--- src/rtl/aes_sbox_sched_pkg.sv ---
// Shared types for the S-box issue scheduler: requester identity and the
// ownership tag that travels alongside each operand in the S-box pipeline.
package aes_sbox_sched_pkg;

    localparam int unsigned BYTES = 4;

    typedef enum logic {
        OWN_ST = 1'b0,
        OWN_KS = 1'b1
    } owner_e;

    typedef struct packed {
        logic   valid;
        owner_e owner;
    } tag_t;

    localparam tag_t TAG_IDLE = '{valid: 1'b0, owner: OWN_ST};

endpackage

--- src/rtl/sbox_tag_pipe.sv ---
// Ownership tag shift register running in lockstep with the S-box pipeline;
// tag_out lines up with the S-box result of the same operand.
module sbox_tag_pipe
    import aes_sbox_sched_pkg::*;
#(
    parameter int unsigned LATENCY = 4
) (
    input  logic clk,
    input  logic rst,
    input  logic flush,
    input  tag_t tag_in,
    output tag_t tag_out,
    output logic any_valid
);

    tag_t stage [LATENCY];

    always_ff @(posedge clk or posedge rst) begin
        if (rst) begin
            for (int unsigned i = 0; i < LATENCY; i++) begin
                stage[i] <= TAG_IDLE;
            end
        end else if (flush) begin
            for (int unsigned i = 0; i < LATENCY; i++) begin
                stage[i] <= TAG_IDLE;
            end
        end else begin
            stage[0] <= tag_in;
            for (int unsigned i = 1; i < LATENCY; i++) begin
                stage[i] <= stage[i-1];
            end
        end
    end

    assign tag_out = stage[LATENCY-1];

    always_comb begin
        any_valid = 1'b0;
        for (int unsigned i = 0; i < LATENCY; i++) begin
            any_valid = any_valid | stage[i].valid;
        end
    end

endmodule

--- src/rtl/aes_sbox_sched.sv ---
// Round-robin sharing of one masked S-box pipeline between the state (ST)
// and key-schedule (KS) requesters, with tag-based response routing.
module aes_sbox_sched
    import aes_sbox_sched_pkg::*;
#(
    parameter int unsigned d       = 2,
    parameter int unsigned LATENCY = 4
) (
    input  logic            clk,
    input  logic            rst,
    input  logic            flush,
    input  logic            st_valid,
    output logic            st_ready,
    input  logic [32*d-1:0] st_data,
    input  logic            ks_valid,
    output logic            ks_ready,
    input  logic [32*d-1:0] ks_data,
    output logic [32*d-1:0] sbox_in,
    output logic            sbox_in_valid,
    input  logic [32*d-1:0] sbox_out,
    output logic            st_rsp_valid,
    output logic [32*d-1:0] st_rsp_data,
    output logic            ks_rsp_valid,
    output logic [32*d-1:0] ks_rsp_data,
    output logic            busy
);

    localparam int unsigned W = 8 * BYTES * d;

    owner_e last_grant;
    logic   grant_st;
    logic   grant_ks;
    logic   acc_st;
    logic   acc_ks;
    tag_t   issue_tag;
    tag_t   tag_out;
    logic   tag_busy;
    logic   ret_st;
    logic   ret_ks;

    // Contested slot goes to whoever did not win last; ties after reset favour KS.
    always_comb begin
        grant_st = st_valid && (!ks_valid || (last_grant == OWN_KS));
        grant_ks = ks_valid && (!st_valid || (last_grant == OWN_ST));
        st_ready = grant_st && !flush;
        ks_ready = grant_ks && !flush;
        acc_st   = st_valid && st_ready;
        acc_ks   = ks_valid && ks_ready;
    end

    // Operand register only loads on accept so idle cycles never toggle shares.
    always_ff @(posedge clk or posedge rst) begin
        if (rst) begin
            sbox_in    <= '0;
            issue_tag  <= TAG_IDLE;
            last_grant <= OWN_ST;
        end else begin
            issue_tag.valid <= acc_st || acc_ks;
            if (acc_st || acc_ks) begin
                sbox_in         <= ({W{acc_st}} & st_data) | ({W{acc_ks}} & ks_data);
                issue_tag.owner <= acc_ks ? OWN_KS : OWN_ST;
                last_grant      <= acc_ks ? OWN_KS : OWN_ST;
            end
        end
    end

    assign sbox_in_valid = issue_tag.valid;

    sbox_tag_pipe #(
        .LATENCY(LATENCY)
    ) u_tag_pipe (
        .clk      (clk),
        .rst      (rst),
        .flush    (flush),
        .tag_in   (issue_tag),
        .tag_out  (tag_out),
        .any_valid(tag_busy)
    );

    // A result emerging during a flush cycle belongs to dropped work.
    always_comb begin
        ret_st = !flush && tag_out.valid && (tag_out.owner == OWN_ST);
        ret_ks = !flush && tag_out.valid && (tag_out.owner == OWN_KS);
    end

    always_ff @(posedge clk or posedge rst) begin
        if (rst) begin
            st_rsp_valid <= 1'b0;
            ks_rsp_valid <= 1'b0;
            st_rsp_data  <= '0;
            ks_rsp_data  <= '0;
        end else begin
            st_rsp_valid <= ret_st;
            ks_rsp_valid <= ret_ks;
            if (ret_st) begin
                st_rsp_data <= sbox_out;
            end
            if (ret_ks) begin
                ks_rsp_data <= sbox_out;
            end
        end
    end

    assign busy = sbox_in_valid || tag_busy || st_rsp_valid || ks_rsp_valid;

endmodule

--- config.mk ---
export PLATFORM = ihp-sg13g2
export DESIGN_NAME = aes_sbox_sched
export DESIGN_NICKNAME = d
export VERILOG_FILES = /design/src/rtl/aes_sbox_sched_pkg.sv /design/src/rtl/sbox_tag_pipe.sv /design/src/rtl/aes_sbox_sched.sv
export SDC_FILE = /design/constraint.sdc
export NUM_CORES = 1
export LEC_CHECK = 0
export BUFFER_PORTS_ARGS = -buffer_cell sg13g2_buf_2
export CAP_MARGIN = 0
export CELL_PAD_IN_SITES_DETAIL_PLACEMENT = 2
export CELL_PAD_IN_SITES_GLOBAL_PLACEMENT = 2
export CORE_ASPECT_RATIO = 1.25
export CORE_MARGIN = 22
export CORE_UTILIZATION = 29
export CTS_CLUSTER_DIAMETER = 150
export CTS_CLUSTER_SIZE = 8
export DETAILED_ROUTE_END_ITERATION = 10
export GPL_ROUTABILITY_DRIVEN = 0
export GPL_TIMING_DRIVEN = 0
export PLACE_DENSITY = 0.83
export SYNTH_ARGS = -nofsm -noshare
export SYNTH_HDL_FRONTEND = slang
export SYNTH_SLANG_ARGS = --single-unit
--- constraint.sdc ---
create_clock -name clk -period 4.1 [get_ports clk]
set_input_delay 0.41 -clock clk [delete_from_list [all_inputs] [get_ports clk]]
set_output_delay 0.41 -clock clk [all_outputs]
set_load 0.02 [all_outputs]
--- ihp-sg13g2_excerpts/config.mk ---
# From ihp-sg13g2/config.mk (excerpt)
# The design's config.mk overrides what is set with ?=.
export DONT_USE_CELLS += \
sg13g2_lgcp_1 \
sg13g2_sighold \
sg13g2_slgcp_1 \
sg13g2_dfrbp_2
export IO_PLACER_V ?= Metal2
export IO_PLACER_H ?= Metal3
export CORE_MARGIN ?= 17.5
export PLACE_DENSITY ?= 0.65
export MIN_ROUTING_LAYER    ?= Metal2
export MAX_ROUTING_LAYER    ?= Metal5
--- ihp-sg13g2_excerpts/tech.lef ---
# From ihp-sg13g2/lef/sg13g2_tech.lef (excerpt)
LAYER Metal1
  TYPE ROUTING ;
  DIRECTION HORIZONTAL ;
  PITCH 0.42 ;
  WIDTH 0.16 ;
END Metal1
LAYER Metal2
  TYPE ROUTING ;
  DIRECTION VERTICAL ;
  PITCH 0.48 ;
  WIDTH 0.20 ;
END Metal2
LAYER Metal3
  TYPE ROUTING ;
  DIRECTION HORIZONTAL ;
  PITCH 0.42 ;
  WIDTH 0.20 ;
END Metal3
LAYER Metal4
  TYPE ROUTING ;
  DIRECTION VERTICAL ;
  PITCH 0.48 ;
  WIDTH 0.20 ;
END Metal4
LAYER Metal5
  TYPE ROUTING ;
  DIRECTION HORIZONTAL ;
  PITCH 0.42 ;
  WIDTH 0.20 ;
END Metal5
# From ihp-sg13g2/lef/sg13g2_stdcell.lef (excerpt)
SITE CoreSite
  CLASS CORE ;
  SIZE 0.48 BY 3.78 ;
END CoreSite
--- ihp-sg13g2_excerpts/setRC.tcl ---
# From ihp-sg13g2/setRC.tcl (excerpt)
# Resistance in kohm and capacitance in pF, per um of wire. Final timing uses extracted values instead.
set_layer_rc -layer Metal2 -resistance 2.53519E-03 -capacitance 1.69121E-04
set_layer_rc -layer Metal3 -resistance 1.54329E-03 -capacitance 1.82832E-04
set_layer_rc -layer Metal4 -resistance 6.31424E-04 -capacitance 1.66454E-04
set_layer_rc -layer Metal5 -resistance 6.84051E-04 -capacitance 8.57431E-05
set_wire_rc -signal -resistance 2.07259E-03 -capacitance 1.73072E-04
set_wire_rc -clock -resistance 2.48603E-03 -capacitance 1.44812E-04
--- ihp-sg13g2_excerpts/cells.lib ---
/* Parts of the Liberty data used for synthesis and timing (excerpt, values as in the source).
   Cells: for some kinds of gate, the type with the most instances after synthesis of run 1. Some
   cells of the worst setup path after layout of run 1 are included. Delay tables are given for some
   arcs of that path, cut to the rows and columns near its slews and loads. The other tables are
   samples, cut to their first index points. Other cells, attributes and tables are omitted. */
/* ihp-sg13g2/lib/sg13g2_stdcell_typ_1p20V_25C.lib */
library (sg13g2_stdcell_typ_1p20V_25C) {
  delay_model : table_lookup;
  capacitive_load_unit (1,pf);
  leakage_power_unit : "1pW";
  time_unit : "1ns";
  voltage_unit : "1V";
  nom_temperature : 25;
  nom_voltage : 1.2;
  operating_conditions (sg13g2_stdcell_typ_1p20V_25C) {
    process : 1;
    temperature : 25;
    voltage : 1.2;
  }
  power_lut_template (POWER_7x7ds1) {
    variable_1 : input_transition_time;
    variable_2 : total_output_net_capacitance;
  }
  lu_table_template (TIMING_DELAY_7x7ds1) {
    variable_1 : input_net_transition;
    variable_2 : total_output_net_capacitance;
  }
  power_lut_template (passive_POWER_7x1ds1) {
    variable_1 : input_transition_time;
  }
  cell (sg13g2_and2_1) {
    area : 9.072;
    pin (X) {
      direction : "output";
      function : "(A*B)";
      timing () {
        related_pin : "B";
        timing_sense : positive_unate;
        timing_type : combinational;
        cell_rise (TIMING_DELAY_7x7ds1) {
          index_1 ("0.174, 0.3294");
          index_2 ("0.001, 0.0234");
          values ( \
            "0.12286, 0.19369", \
            "0.153264, 0.226618" \
          );
        }
      }
    }
    pin (A) {
      direction : "input";
      capacitance : 0.00254256;
    }
    pin (B) {
      direction : "input";
      capacitance : 0.00253612;
    }
  }
  cell (sg13g2_buf_1) {
    area : 7.2576;
    cell_leakage_power : 110.317;
    pin (X) {
      direction : "output";
      function : "A";
    }
    pin (A) {
      direction : "input";
      capacitance : 0.00226339;
    }
  }
  cell (sg13g2_buf_2) {
    area : 9.072;
    pin (X) {
      direction : "output";
      function : "A";
      timing () {
        related_pin : "A";
        timing_sense : positive_unate;
        timing_type : combinational;
        cell_rise (TIMING_DELAY_7x7ds1) {
          index_1 ("0.0186, 0.0966");
          index_2 ("0.001, 0.0468");
          values ( \
            "0.0560683, 0.126202", \
            "0.0935084, 0.164723" \
          );
        }
      }
    }
    pin (A) {
      direction : "input";
      capacitance : 0.00261926;
    }
  }
  cell (sg13g2_dfrbpq_1) {
    area : 48.9888;
    cell_leakage_power : 510.516;
    pin (Q) {
      direction : "output";
      function : "IQ";
      timing () {
        related_pin : "CLK";
        timing_sense : non_unate;
        timing_type : rising_edge;
        cell_rise (TIMING_DELAY_7x7ds1) {
          index_1 ("0.0186, 0.0966");
          index_2 ("0.001, 0.0234");
          values ( \
            "0.156312, 0.221556", \
            "0.193883, 0.259702" \
          );
        }
      }
    }
    pin (CLK) {
      direction : "input";
      capacitance : 0.00276968;
      internal_power () {
        rise_power (passive_POWER_7x1ds1) {
          index_1 ("0.0186, 0.0966");
          values ( \
            "0.0110468, 0.0106605" \
          );
        }
      }
    }
    pin (D) {
      direction : "input";
      capacitance : 0.00141962;
    }
    pin (RESET_B) {
      direction : "input";
      capacitance : 0.00508666;
    }
    ff (IQ,IQN) {
      clear : "RESET_B'";
      clocked_on : "CLK";
      next_state : "D";
    }
  }
  cell (sg13g2_mux2_1) {
    area : 18.144;
    cell_leakage_power : 246.339;
    pin (X) {
      direction : "output";
      function : "(!S*A0)+(S*A1)";
      internal_power () {
        related_pin : "S";
        rise_power (POWER_7x7ds1) {
          index_1 ("0.0186, 0.0966");
          index_2 ("0.001, 0.0234");
          values ( \
            "0.00907677, 0.00945737", \
            "0.00898543, 0.00934673" \
          );
        }
      }
    }
    pin (A0) {
      direction : "input";
      capacitance : 0.00278055;
    }
    pin (A1) {
      direction : "input";
      capacitance : 0.00288461;
    }
    pin (S) {
      direction : "input";
      capacitance : 0.00505031;
    }
  }
  cell (sg13g2_nand2b_1) {
    area : 9.072;
    pin (Y) {
      direction : "output";
      function : "!(!A_N*B)";
      timing () {
        related_pin : "A_N";
        timing_sense : positive_unate;
        timing_type : combinational;
        cell_rise (TIMING_DELAY_7x7ds1) {
          index_1 ("0.0186, 0.0966, 0.174");
          index_2 ("0.001, 0.0234, 0.039");
          values ( \
            "0.0520899, 0.117563, 0.161084", \
            "0.0854411, 0.151485, 0.195193", \
            "0.106475, 0.173123, 0.216762" \
          );
        }
      }
    }
    pin (A_N) {
      direction : "input";
      capacitance : 0.00224218;
    }
    pin (B) {
      direction : "input";
      capacitance : 0.00302537;
    }
  }
  cell (sg13g2_nand3_1) {
    area : 9.072;
    cell_leakage_power : 87.1848;
    pin (Y) {
      direction : "output";
      function : "!(A*B*C)";
    }
    pin (A) {
      direction : "input";
      capacitance : 0.00287977;
    }
    pin (B) {
      direction : "input";
      capacitance : 0.00300949;
    }
    pin (C) {
      direction : "input";
      capacitance : 0.00297917;
    }
  }
  cell (sg13g2_o21ai_1) {
    area : 9.072;
    cell_leakage_power : 126.64;
    pin (Y) {
      direction : "output";
      function : "!((A1+A2)*B1)";
    }
    pin (A1) {
      direction : "input";
      capacitance : 0.00337155;
    }
    pin (A2) {
      direction : "input";
      capacitance : 0.0033406;
    }
    pin (B1) {
      direction : "input";
      capacitance : 0.00320963;
    }
  }
}
**Word-level counts from Yosys, hierarchy flattened**

Cells that the tools add are included.

- Bitwise logic cells: 8
- Multiplexer cells: 2
- Shift-type cells: 0
- Equal/unequal tests: 0
- $add $sub $neg: 0
- $lt $le $gt $ge: 0
- Divide/modulo/power cells: 0
- Reduce and logical (&&, ||, !) cells: 18
- $mul: 0

Operators by type and width:

| kind | number |
|---|---|
| AND 64 bit | 2 |
| bitwise OR 64 bit | 1 |
| logical AND 1 bit | 9 |
| 2-to-1 mux 8 bit | 1 |
| logical OR 1 bit | 6 |
| zero test 1 bit | 3 |
| bitwise OR 1 bit | 3 |
| inverter 1 bit | 2 |
| 2-to-1 mux 1 bit | 1 |

- Word-level logic and storage cells: 43
- Output and inout port bits: 198
- Bits in read-only memories: 0
- Flip-flop bits (word level): 204
- Latch bits: 0
- Memories: 0
- Memory bits (writable): 0
- Input bits: 197

**Depth between registers and ports, before layout**

Gate-level depths: netlist of run 1.

- Depth in word-level cells: 7
- Depth in mapped cells: 6
- Mapped depth without buffers: 3

**By module**

A second synthesis of run 1 with hierarchy kept.

- Cell total of the unflattened synthesis: 673
- Area, all modules: 15580.3 um2

Modules (own cells, without submodules):

| module | area each (um2) | times used | cells an instance |
|---|---|---|---|
| aes_sbox_sched | 15081.3 | 1 | 653 |
| sbox_tag_pipe | 499.0 | 1 | 20 |

**Worst setup path before layout of run 1**

No wires, ideal clock.

- Path kind: in2out
- Start: input port flush
- End: output port st_ready
- Stages: 5
- Slack: 2.762 ns
- Path buffers: 3
- Arrival: 0.928 ns
- Required time: 3.690 ns
- Path through: buf_4 > nor2b_1 > buf_4 > buf_2 > and2_1

- Longest elaborated chain between the ends: 2

RTL lines:

| item | line | RTL |
|---|---|---|
| start: declaration | aes_sbox_sched.sv:11 | `input logic flush,` |
| zero test 1 bit | aes_sbox_sched.sv:45 | `st_ready = grant_st && !flush;` |
| logical AND 1 bit | aes_sbox_sched.sv:45 |  |
| end: declaration | aes_sbox_sched.sv:13 | `output logic st_ready,` |

Every way passes these cells.

**Cells and area after synthesis of run 1, for the excerpt's cell types**

Instances and area:

| cell type | number | area of all instances (um2) |
|---|---|---|
| dfrbpq_1 | 204 | 9993.7 |
| nand3_1 | 192 | 1741.8 |
| mux2_1 | 128 | 2322.4 |
| o21ai_1 | 65 | 589.7 |
| buf_1 | 27 | 196.0 |
| buf_2 | 14 | 127.0 |
| and2_1 | 2 | 18.1 |
| nand2b_1 | 2 | 18.1 |
| other types (10) | 38 | 533.4 |
| all cells | 672 | 15540.3 |

**Worst setup path after layout of run 1, arc by arc**

Extracted parasitics: loads include the wires, and delays are computed at the effective capacitance, not at the whole load.

- Path kind: reg2out
- Clock arrival at the launching flip-flop: 0.3040 ns

Arcs:

| cell type | pins | edge in and out | wire delay to the input (ns) | slew at the input (ns) | fanout | load (pF) | cell delay (ns) |
|---|---|---|---|---|---|---|---|
| dfrbpq_1 | CLK -> Q | rise -> rise | 0.0000 | 0.0267 | 4 | 0.0186 | 0.2114 |
| nand2b_1 | A_N -> Y | rise -> rise | 0.0003 | 0.0832 | 2 | 0.0083 | 0.1012 |
| buf_2 | A -> X | rise -> rise | 0.0001 | 0.0492 | 3 | 0.0220 | 0.1029 |
| buf_1 | A -> X | rise -> rise | 0.0002 | 0.0553 | 8 | 0.0538 | 0.2149 |
| buf_1 | A -> X | rise -> rise | 0.0026 | 0.2237 | 3 | 0.0174 | 0.1625 |
| buf_1 | A -> X | rise -> rise | 0.0002 | 0.0815 | 8 | 0.0448 | 0.2020 |
| and2_1 | B -> X | rise -> rise | 0.0004 | 0.1872 | 1 | 0.0035 | 0.1334 |
| buf_2 | A -> X | rise -> rise | 0.0000 | 0.0339 | 1 | 0.0322 | 0.1107 |

- Arrival: 1.5477 ns
- Required time: 3.6900 ns
- Slack: 2.1423 ns

==> impl_metrics.py, run 1 <==
metrics = {
    "route": {
        "drc": 0,
        "wl_um": 54200,
        "num_vias": 7305,
        "wl_per_cell_um": 45.4,
        "first_pass_iters": 4,
        "ant_nets": 0,
        "drtIter0Drc": 245,
        "vias_per_cell": 6.13,
    },
    "grt": {
        "grt_start_max_net_pins": 9,
        "grt_overflow_total": 0,
        "grt_usage": 0.0906,
        "grt_pass1_vias": 8418,
        "antenna_found_initial": 0,
        "grt_pass1_wl_um": 75300,
    },
    "clock_tree": {
        "clkTransAtPathRegs_ns": 0.03,
        "cts.path.max_buffers": 3,
        "cts_tree": "built",
        "cts_resized": 0,
        "cts_hold_buf": 0,
        "cts_buffers": 31,
        "ctsHtreeMaxLevel": 2,
        "cts_sinks": 204,
        "cts_setup_buffers": 0,
        "cts_root_buf": "buf_8",
        "clk_latency_ns": 0.30,
    },
    "critical_path": {
        "path_max_fanout": 8,
        "path_buf_inv": 5,
        "arrival_ns": 1.55,
        "critPathLaunchType": "flip-flop",
        "end_kind": "output pin",
        "cp_cell_sequence": "nand2b_1 -> buf_2 -> buf_1 -> buf_1 -> buf_1 -> and2_1 -> buf_2",
        "cp_slowest_cell": "dfrbpq_1",
        "rr_endpoint": "st_rsp_data[50]$_DFFE_PP0P_",
        "path_delay_family": "buffers and inverters",
        "timing.rr.start": "u_tag_pipe.tag_out[1]$_DFF_PP0_",
        "slowest_delay_ns": 0.21,
        "critPathKind": "reg2out",
        "critical_path.most_common_cell": "buf_1",
        "cp.required_ns": 3.69,
        "rr_worst_depth": 7,
        "regToRegSetupSlack_ns": 2.40,
    },
    "sta": {
        "fin_crit_ns": 1.96,
        "fmax_ghz": 0.511,
        "hold_violations": 0,
        "slew_headroom": 0.844,
        "report.final.setup_viol": 0,
        "whs_ns": 0.254,
        "skew_ns": 0.00619,
        "drv_fanout": 0,
        "rsz0062_at_grt": "false",
        "max_slew.worst_pin.slew_ns": 0.391,
        "fin_crit_sh": 0.477,
        "drv_slew": 0,
    },
    "yosys": {
        "synth-xor-area-share": 0,
        "yosysWarnings": 1,
        "synth_cell_type_count": 18,
        "ys_seq_elements": 204,
        "synth-compound-area-share": 0.0379,
        "yosys.area_share.simple": 0.126,
        "synth.top_cell.area_share": 0.643,
        "synthTopCellsByCount": "dfrbpq_1 (204), nand3_1 (192), mux2_1 (128), o21ai_1 (65), buf_1 (27)",
        "syn_avg_cell_area_um2": 23.1,
        "syn_area_mm2": 0.0155,
        "syn_inst": 672,
        "yosys-top-cells-area": "dfrbpq_1 (64%), mux2_1 (15%), nand3_1 (11%), o21ai_1 (3.8%), buf_8 (1.7%)",
        "yosysSeqAreaShare": 0.643,
        "synth_ff_type": "dfrbpq_1",
        "synth_nets": 869,
        "synth_comb_area_leader": "multiplexers",
        "yosys.area.top_type": "dfrbpq_1",
        "synth_most_common_cell": "dfrbpq_1",
        "synth_mux_area_frac": 0.149,
    },
    "floorplanning": {
        "initial_utilization": 0.292,
        "boundaryPins": 395,
        "rows": 68,
        "coreArea_mm2": 0.0532,
        "fp.dieW_um": 251,
        "dieArea_mm2": 0.0760,
        "die_y_um": 303,
        "n_tap_cell": 0,
    },
    "min_path": {
        "hold_start": "u_tag_pipe.stage[4]$_DFF_PP0_",
        "holdPathStages": 1,
        "min_path_type": "reg2reg",
        "whs_endpoint": "u_tag_pipe.stage[2]$_DFF_PP0_",
    },
    "pwr": {
        "power.density_mw_per_mm2": 252,
        "power.leakage_nw": 2130,
        "combPwrFrac": 0.119,
        "ir_drop_v": 0.00397,
        "p_sw_mw": 1.06,
        "intPower_mw": 4.28,
        "clock_power_share": 0.316,
        "p_sw_frac": 0.198,
        "p_seq_frac": 0.565,
    },
    "final_layout": {
        "instances_no_fill": 1192,
        "fin_util": 0.398,
        "area_growth_pct": 36.3,
        "fin_nets": 1388,
        "drive_above_1_share": 0.387,
        "fill_cells": 3413,
        "diodes": 0,
    },
    "placed_design": {
        "post-dp-hpwl_um": 44700,
        "io_buffer_count": 393,
        "placedCellCount": 1158,
    },
    "outcome": {
        "outcome": "finished clean",
    },
    "job": {
        "drv_cap": 0,
    },
}
power groups by stage:
stage	combinational [mW]	clock, mW	sequential (mW)
after detailed placement	0.633	0	3.04
after global placement	0.594	0	3.07
after global routing	0.678	1.78	3.03
after CTS	0.638	1.70	3.02
after floorplan	0.172	0	3.17
final	0.637	1.69	3.02
cells in the final DEF, fill, tap and decap left out:
| cell type | count |
|---|---|
| nor2_2 | 1 |
| nor2_1 | 1 |
| inv_1 | 2 |
| and2_1 | 2 |
| nor2b_1 | 10 |
| nor2b_2 | 2 |
| nand2_1 | 3 |
| nor4_1 | 1 |
| buf_1 | 120 |
| mux2_1 | 128 |
| o21ai_1 | 65 |
| nand3_1 | 192 |
| buf_8 | 16 |
| dfrbpq_1 | 204 |
| buf_4 | 6 |
| nand2b_1 | 2 |
| buf_16 | 28 |
| buf_2 | 407 |
| inv_4 | 1 |
| nor3_1 | 1 |
flip-flops by register name, indices dropped and copies added, names as in the netlist:
register,cells
u_tag_pipe.tag_out,2
sbox_in,64
st_rsp_data,64
ks_rsp_valid,1
ks_rsp_data,64
issue_tag,1
u_tag_pipe.stage,6
st_rsp_valid,1
sbox_in_valid,1
logic make-up after synthesis:
group	after synthesis
DFF	204
AOI/OAI and AO/OA	65
muxes	128
buffers and inverters	60
and+or+nand+nor	215
layout make-up:
class	count	area, um2	area share
Sequential cell	204	9990	0.472
Multi-Input combinational cell	408	4870	0.230
Timing Repair Buffer	486	4240	0.200
Clock buffer	33	1390	0.0655
Buffer	58	670	0.0316
Clock inverter	1	10.9	0.000514
Inverter	2	10.9	0.000514
worst max path at each step:
stage / from / endpoint / cells past startpoint
6_report: issue_tag[0]$_DFFE_PP0P_ / st_ready / 7
5_1_grt: issue_tag[0]$_DFFE_PP0P_ / st_ready / 7
4_1_cts: issue_tag[0]$_DFFE_PP0P_ / st_ready / 7
3_5_place_dp: st_valid / st_ready / 8
3_3_place_gp: rst / sbox_in[15]$_DFFE_PP0P_ / 2
2_1_floorplan: rst / issue_tag[0]$_DFFE_PP0P_ / 1
worst register-to-register path: stages, from the launching register on:
cell and delay [ns]:
dfrbpq_1 0.21, nor2b_2 0.13, nor2b_2 0.15, buf_8 0.11
buf_1 0.32, buf_8 0.17, buf_1 0.25, mux2_1 0.25
stage by stage:
stage	worst slack, ns	cell area [um2]	setup TNS (ns)	power [mW]
2_1_floorplan	0.0248	15500	0	3.34
5_1_grt	1.99	21200	0	5.49
4_1_cts	2.10	21200	0	5.36
6_report	2.14	21200	0	5.35
3_5_place_dp	2.14	19800	0	3.67
3_3_place_gp	-1.42	19100	-273.35	3.67
per-layer routing:
metal / global-route usage / wire length [um] / share of wire
Metal2: 0.213 / 27800 / 0.51
Metal3: 0.155 / 26200 / 0.48
Metal4: 0 / 130 / 0.0024
Metal5: 0 / 0 / 0
Note: power is estimated with default switching activity, not from simulation.
==> inputs of run 2 (changes only) <==
Clock period 4.1 ns to 1.8 ns, I/O delays scaled along.
==> run 2 against run 1 <==
Against the previous run:
- final area barely moved
- wire length fell by 0.58%
- via count fell by 0.47%
- critical endpoint is now st_rsp_data[14]$_DFFE_PP0P_
- largest cell class unchanged
==> impl_metrics.py, run 2 (same netlist as run 1, synthesis figures left out) <==
metrics = {
    "outcome": {
        "outcome": "finished clean",
    },
    "clock_tree": {
        "cts.path.max_buffers": 3,
        "cts_setup_buffers": 0,
        "cts_resized": 0,
        "cts_buffers": 31,
        "cts_root_buf": "buf_8",
        "clkTransAtPathRegs_ns": 0.03,
        "cts_tree": "built",
        "cts_sinks": 204,
        "ctsHtreeMaxLevel": 2,
        "clk_latency_ns": 0.30,
        "cts_hold_buf": 0,
    },
    "critical_path": {
        "arrival_ns": 1.80,
        "cp_cell_sequence": "nor2b_2 -> nor2b_2 -> buf_8 -> buf_1 -> buf_8 -> buf_1 -> mux2_1",
        "timing.rr.start": "u_tag_pipe.tag_out[1]$_DFF_PP0_",
        "cp.required_ns": 1.98,
        "critPathKind": "reg2reg",
        "path_max_fanout": 8,
        "end_kind": "flip-flop",
        "critPathLaunchType": "flip-flop",
        "slowest_delay_ns": 0.29,
        "cp_slowest_cell": "buf_1",
        "crit_start": "u_tag_pipe.tag_out[1]$_DFF_PP0_",
    },
    "final_layout": {
        "drive_above_1_share": 0.388,
        "fin_nets": 1388,
        "area_growth_pct": 36.3,
        "largestRegisters": "ks_rsp_data x64, sbox_in x64, st_rsp_data x64",
        "fill_cells": 3435,
        "final_common_cell": "buf_2",
        "final_cell_mix": "buf_2 (407), dfrbpq_1 (204), nand3_1 (192)",
        "diodes": 0,
    },
    "floorplanning": {
        "dieArea_mm2": 0.0760,
        "rows": 68,
        "fp.dieW_um": 251,
        "coreArea_mm2": 0.0532,
        "n_tap_cell": 0,
        "initial_utilization": 0.292,
        "boundaryPins": 395,
        "die_y_um": 303,
    },
    "grt": {
        "grt_usage": 0.0904,
        "grt_start_max_net_pins": 9,
        "antenna_found_initial": 0,
        "grt_pass1_vias": 8267,
        "grt_pass1_wl_um": 75100,
        "grt_overflow_total": 0,
    },
    "sta": {
        "rsz0062_at_grt": "false",
        "drv_fanout": 0,
        "slew_headroom": 0.860,
        "finalSetupTns_ns": 0,
        "max_slew.worst_pin.slew_ns": 0.352,
        "fmax_ghz": 0.617,
        "fin_crit_ns": 1.62,
        "hold_violations": 0,
        "drv_slew": 0,
        "skew_ns": 0.00600,
        "report.final.setup_viol": 0,
        "fin_crit_sh": 0.901,
    },
    "pwr": {
        "power.density_mw_per_mm2": 573,
        "power_mw": 12.1,
        "ir_drop_v": 0.00796,
        "power.leakage_nw": 2130,
    },
    "min_path": {
        "hold_start": "ks_data[53]",
        "min_path_type": "in2reg",
    },
    "route": {
        "first_pass_iters": 4,
        "num_vias": 7271,
        "metal2_length_um": 27600,
        "ant_nets": 0,
        "route.metal3.wl_um": 25800,
        "wl_um": 53800,
        "metal4_length_um": 439,
        "wl_per_cell_um": 45.2,
        "drtIter0Drc": 350,
        "top_layer_used": "Metal4",
        "vias_per_cell": 6.10,
        "drc": 0,
    },
    "placed_design": {
        "io_buffer_count": 393,
        "post-dp-hpwl_um": 44100,
    },
    "job": {
        "drv_cap": 0,
    },
}
run 2: cell count changes in the layout (fill, tap and decap cells not counted):
cell | before | now
inv_4 | 1 | 2
inv_1 | 2 | 1
run 2: power by group:
group,total (mW),internal [mW],switching (mW)
combinational,1.44,0.585,0.859
clock,3.83,2.46,1.37
sequential,6.87,6.72,0.157
run 2: metal layers:
layer,track usage,vias up
Metal1,-,3626
Metal2,0.214,3573
Metal3,0.153,72
Metal4,0,0
Metal5,0,-
run 2: worst max-delay path: cells and delay by family (launching register included):
family                 cells  cell delay, ns
flip-flops                 1            0.20
multiplexers               1            0.22
buffers and inverters      4            0.81
AND/OR/NAND/NOR            2            0.27
run 2: stage by stage:
| stage | setup WS [ns] | hold WS (ns) | instances | util | cell area (um2) |
|---|---|---|---|---|---|
| floorplan | 0.517 | 0.246 | 672 | - | 15500 |
| global placement | -0.0215 | 0.248 | 1065 | 0.359 | 19100 |
| detailed placement | 0.0357 | 0.251 | 1158 | 0.372 | 19800 |
| CTS | 0.114 | 0.0316 | 1192 | 0.398 | 21200 |
| global route | 0.0149 | 0.0327 | 1192 | 0.398 | 21200 |
| finish | 0.178 | 0.0593 | 1192 | 0.398 | 21200 |
run 2: final cells by class:
type	count	area (um2)	area share
multi-input combinational	408	4870	0.230
sequential	204	9990	0.472
timing repair buffer	486	4240	0.200
clock inverter	1	10.9	0.000514
inverter	2	16.3	0.000771
clock buffer	33	1390	0.0655
buffer	58	670	0.0316
run 2: final timing paths:
| path | to | slack (ns) | cells past startpoint |
|---|---|---|---|
| worst max-delay path | st_rsp_data[14]$_DFFE_PP0P_ | 0.18 | 7 |
| worst min-delay path | sbox_in[53]$_DFFE_PP0P_ | 0.06 | 3 |
| worst max register to register | st_rsp_data[14]$_DFFE_PP0P_ | 0.18 | 7 |
| worst min register to register | u_tag_pipe.stage[2]$_DFF_PP0_ | 0.26 | 1 |
| max in group asynchronous | ks_rsp_data[41]$_DFFE_PP0P_ | 0.45 | 7 |
| min in group asynchronous | u_tag_pipe.stage[6]$_DFF_PP0_ | 0.50 | 4 |
==> inputs of run 3 (changes only) <==
Settings changed: CORE_UTILIZATION 29 to 30, CTS_BUF_LIST from default to sg13g2_buf_8, PLACE_DENSITY 0.83 to 0.85, RECOVER_POWER from default to 25.
==> run 3 against run 2 <==
Against the previous run:
- final cell count barely moved
- first-iteration DRC count fell by 6.0%
- clock power fell by 34%
- combinational power fell by 3%
- utilization fell by 0.21 points
- power fell by 11%
- highest routed layer unchanged
- critical endpoint is now st_rsp_data[15]$_DFFE_PP0P_
- register-to-register slack improved by 0.03 ns
- sequential share of layout area rose by 1.9 points
==> impl_metrics.py, run 3 (same netlist as run 1, synthesis figures left out) <==
metrics = {
    "sta": {
        "hold_violations": 0,
        "slew_headroom": 0.859,
        "max_slew.worst_pin.slew_ns": 0.353,
        "fin_crit_sh": 0.886,
        "drv_slew": 0,
        "rsz0062_at_grt": "false",
        "drv_fanout": 0,
        "fmax_ghz": 0.627,
        "report.final.setup_viol": 0,
        "whs_ns": 0.0863,
        "skew_ns": 0.0108,
        "fin_crit_ns": 1.59,
        "fin_ws_ns": 0.206,
    },
    "critical_path": {
        "cp_slowest_cell": "buf_1",
        "cp_cell_sequence": "nor2b_2 -> nor2b_2 -> buf_8 -> buf_1 -> buf_8 -> buf_1 -> mux2_1",
        "rr_worst_depth": 7,
        "end_kind": "flip-flop",
        "path_max_fanout": 8,
        "rr_endpoint": "st_rsp_data[15]$_DFFE_PP0P_",
        "regToRegSetupSlack_ns": 0.21,
        "slowest_delay_ns": 0.29,
        "path_delay_family": "buffers and inverters",
        "cp.required_ns": 1.95,
        "timing.rr.start": "u_tag_pipe.tag_out[1]$_DFF_PP0_",
        "arrival_ns": 1.74,
        "path_buf_inv": 4,
        "critPathKind": "reg2reg",
        "critPathLaunchType": "flip-flop",
        "crit_start": "u_tag_pipe.tag_out[1]$_DFF_PP0_",
    },
    "route": {
        "vias_per_cell": 6.22,
        "metal4_length_um": 756,
        "metal2_length_um": 27200,
        "wl_um": 53200,
        "num_vias": 7421,
        "first_pass_iters": 4,
        "top_layer_used": "Metal4",
        "ant_nets": 0,
        "wl_per_cell_um": 44.6,
        "route.metal3.wl_um": 25200,
        "drtIter0Drc": 329,
        "drc": 0,
    },
    "clock_tree": {
        "cts.path.max_buffers": 3,
        "cts_setup_buffers": 0,
        "cts_buffers": 31,
        "clkTransAtPathRegs_ns": 0.04,
        "cts_resized": 0,
        "clk_latency_ns": 0.27,
        "cts_hold_buf": 0,
        "cts_root_buf": "buf_8",
        "cts_tree": "built",
        "ctsHtreeMaxLevel": 2,
        "cts_sinks": 204,
    },
    "floorplanning": {
        "initial_utilization": 0.302,
        "fp.dieW_um": 248,
        "coreArea_mm2": 0.0514,
        "n_tap_cell": 0,
        "rows": 67,
        "die_y_um": 298,
        "dieArea_mm2": 0.0739,
        "boundaryPins": 395,
    },
    "outcome": {
        "outcome": "finished clean",
    },
    "final_layout": {
        "final_common_cell": "buf_2",
        "finalInstanceArea_mm2": 0.0204,
        "largestRegisters": "ks_rsp_data x64, sbox_in x64, st_rsp_data x64",
        "final_cell_mix": "buf_2 (304), buf_1 (226), dfrbpq_1 (204)",
        "diodes": 0,
        "area_growth_pct": 31.1,
        "fin_nets": 1389,
        "drive_above_1_share": 0.298,
    },
    "pwr": {
        "ir_drop_v": 0.00576,
        "power.density_mw_per_mm2": 529,
        "power.leakage_nw": 2040,
    },
    "grt": {
        "grt_overflow_total": 0,
        "grt_pass1_vias": 8243,
        "antenna_found_initial": 0,
        "grt_usage": 0.0927,
        "grt_pass1_wl_um": 74500,
        "grt_start_max_net_pins": 9,
    },
    "min_path": {
        "hold_start": "ks_data[7]",
        "min_path_type": "in2reg",
        "whs_endpoint": "sbox_in[7]$_DFFE_PP0P_",
        "holdPathStages": 3,
    },
    "placed_design": {
        "io_buffer_count": 393,
        "placed_area_mm2": 0.0198,
        "place_ws_ns": 0.161,
        "post-dp-hpwl_um": 44000,
    },
    "job": {
        "drv_cap": 0,
    },
}
[run 3: cell count changes in the layout (fill, tap and decap cells not counted), sizes merged]
cell / previous run / this run
buf: 577 / 578
[run 3: worst max-delay path by stage]
stage                             endpoint  slack, ns  cells after the start
5_1_grt        st_rsp_data[56]$_DFFE_PP0P_       0.11                      7
3_5_place_dp   st_rsp_data[53]$_DFFE_PP0P_       0.16                      8
4_1_cts        st_rsp_data[15]$_DFFE_PP0P_       0.18                      7
3_3_place_gp   ks_rsp_data[55]$_DFFE_PP0P_      -0.08                      2
2_1_floorplan     issue_tag[0]$_DFFE_PP0P_       0.52                      1
6_report       st_rsp_data[15]$_DFFE_PP0P_       0.21                      7
[run 3: through the flow]
stage                     utilization  cells  TNS, ns  total power, mW
after floorplan                     -    672        0             7.55
after global placement          0.372   1065    -4.18             8.26
after detailed placement        0.385   1159        0             8.36
after CTS                       0.400   1193        0             10.9
after global routing            0.396   1193        0             11.1
final                           0.396   1193        0             10.8
[run 3: cell type report]
class | count | area (um2)
Fill cell | 3379 | 31000
Sequential cell | 204 | 9990
Multi-Input combinational cell | 408 | 4870
Timing Repair Buffer | 487 | 4060
Clock buffer | 33 | 778
Buffer | 58 | 653
Clock inverter | 1 | 10.9
Inverter | 2 | 10.9
[run 3: per-layer routing]
layer | vias to the layer above | track usage
Metal5 | - | 0
Metal1 | 3639 | -
Metal4 | 0 | 0.000415
Metal2 | 3691 | 0.222
Metal3 | 91 | 0.155
[run 3: worst register-to-register path, delay by kind of cell, from the launching register on]
family / cells / stage delay [ns]
AND/OR/NAND/NOR: 2 / 0.25
multiplexers: 1 / 0.24
buffers and inverters: 4 / 0.80
flip-flops: 1 / 0.19
[run 3: power breakdown]
| group | internal, mW | switching, mW |
|---|---|---|
| logic | 0.541 | 0.847 |
| clock network | 1.36 | 1.17 |
| registers | 6.71 | 0.156 |
| total | 8.60 | 2.18 |
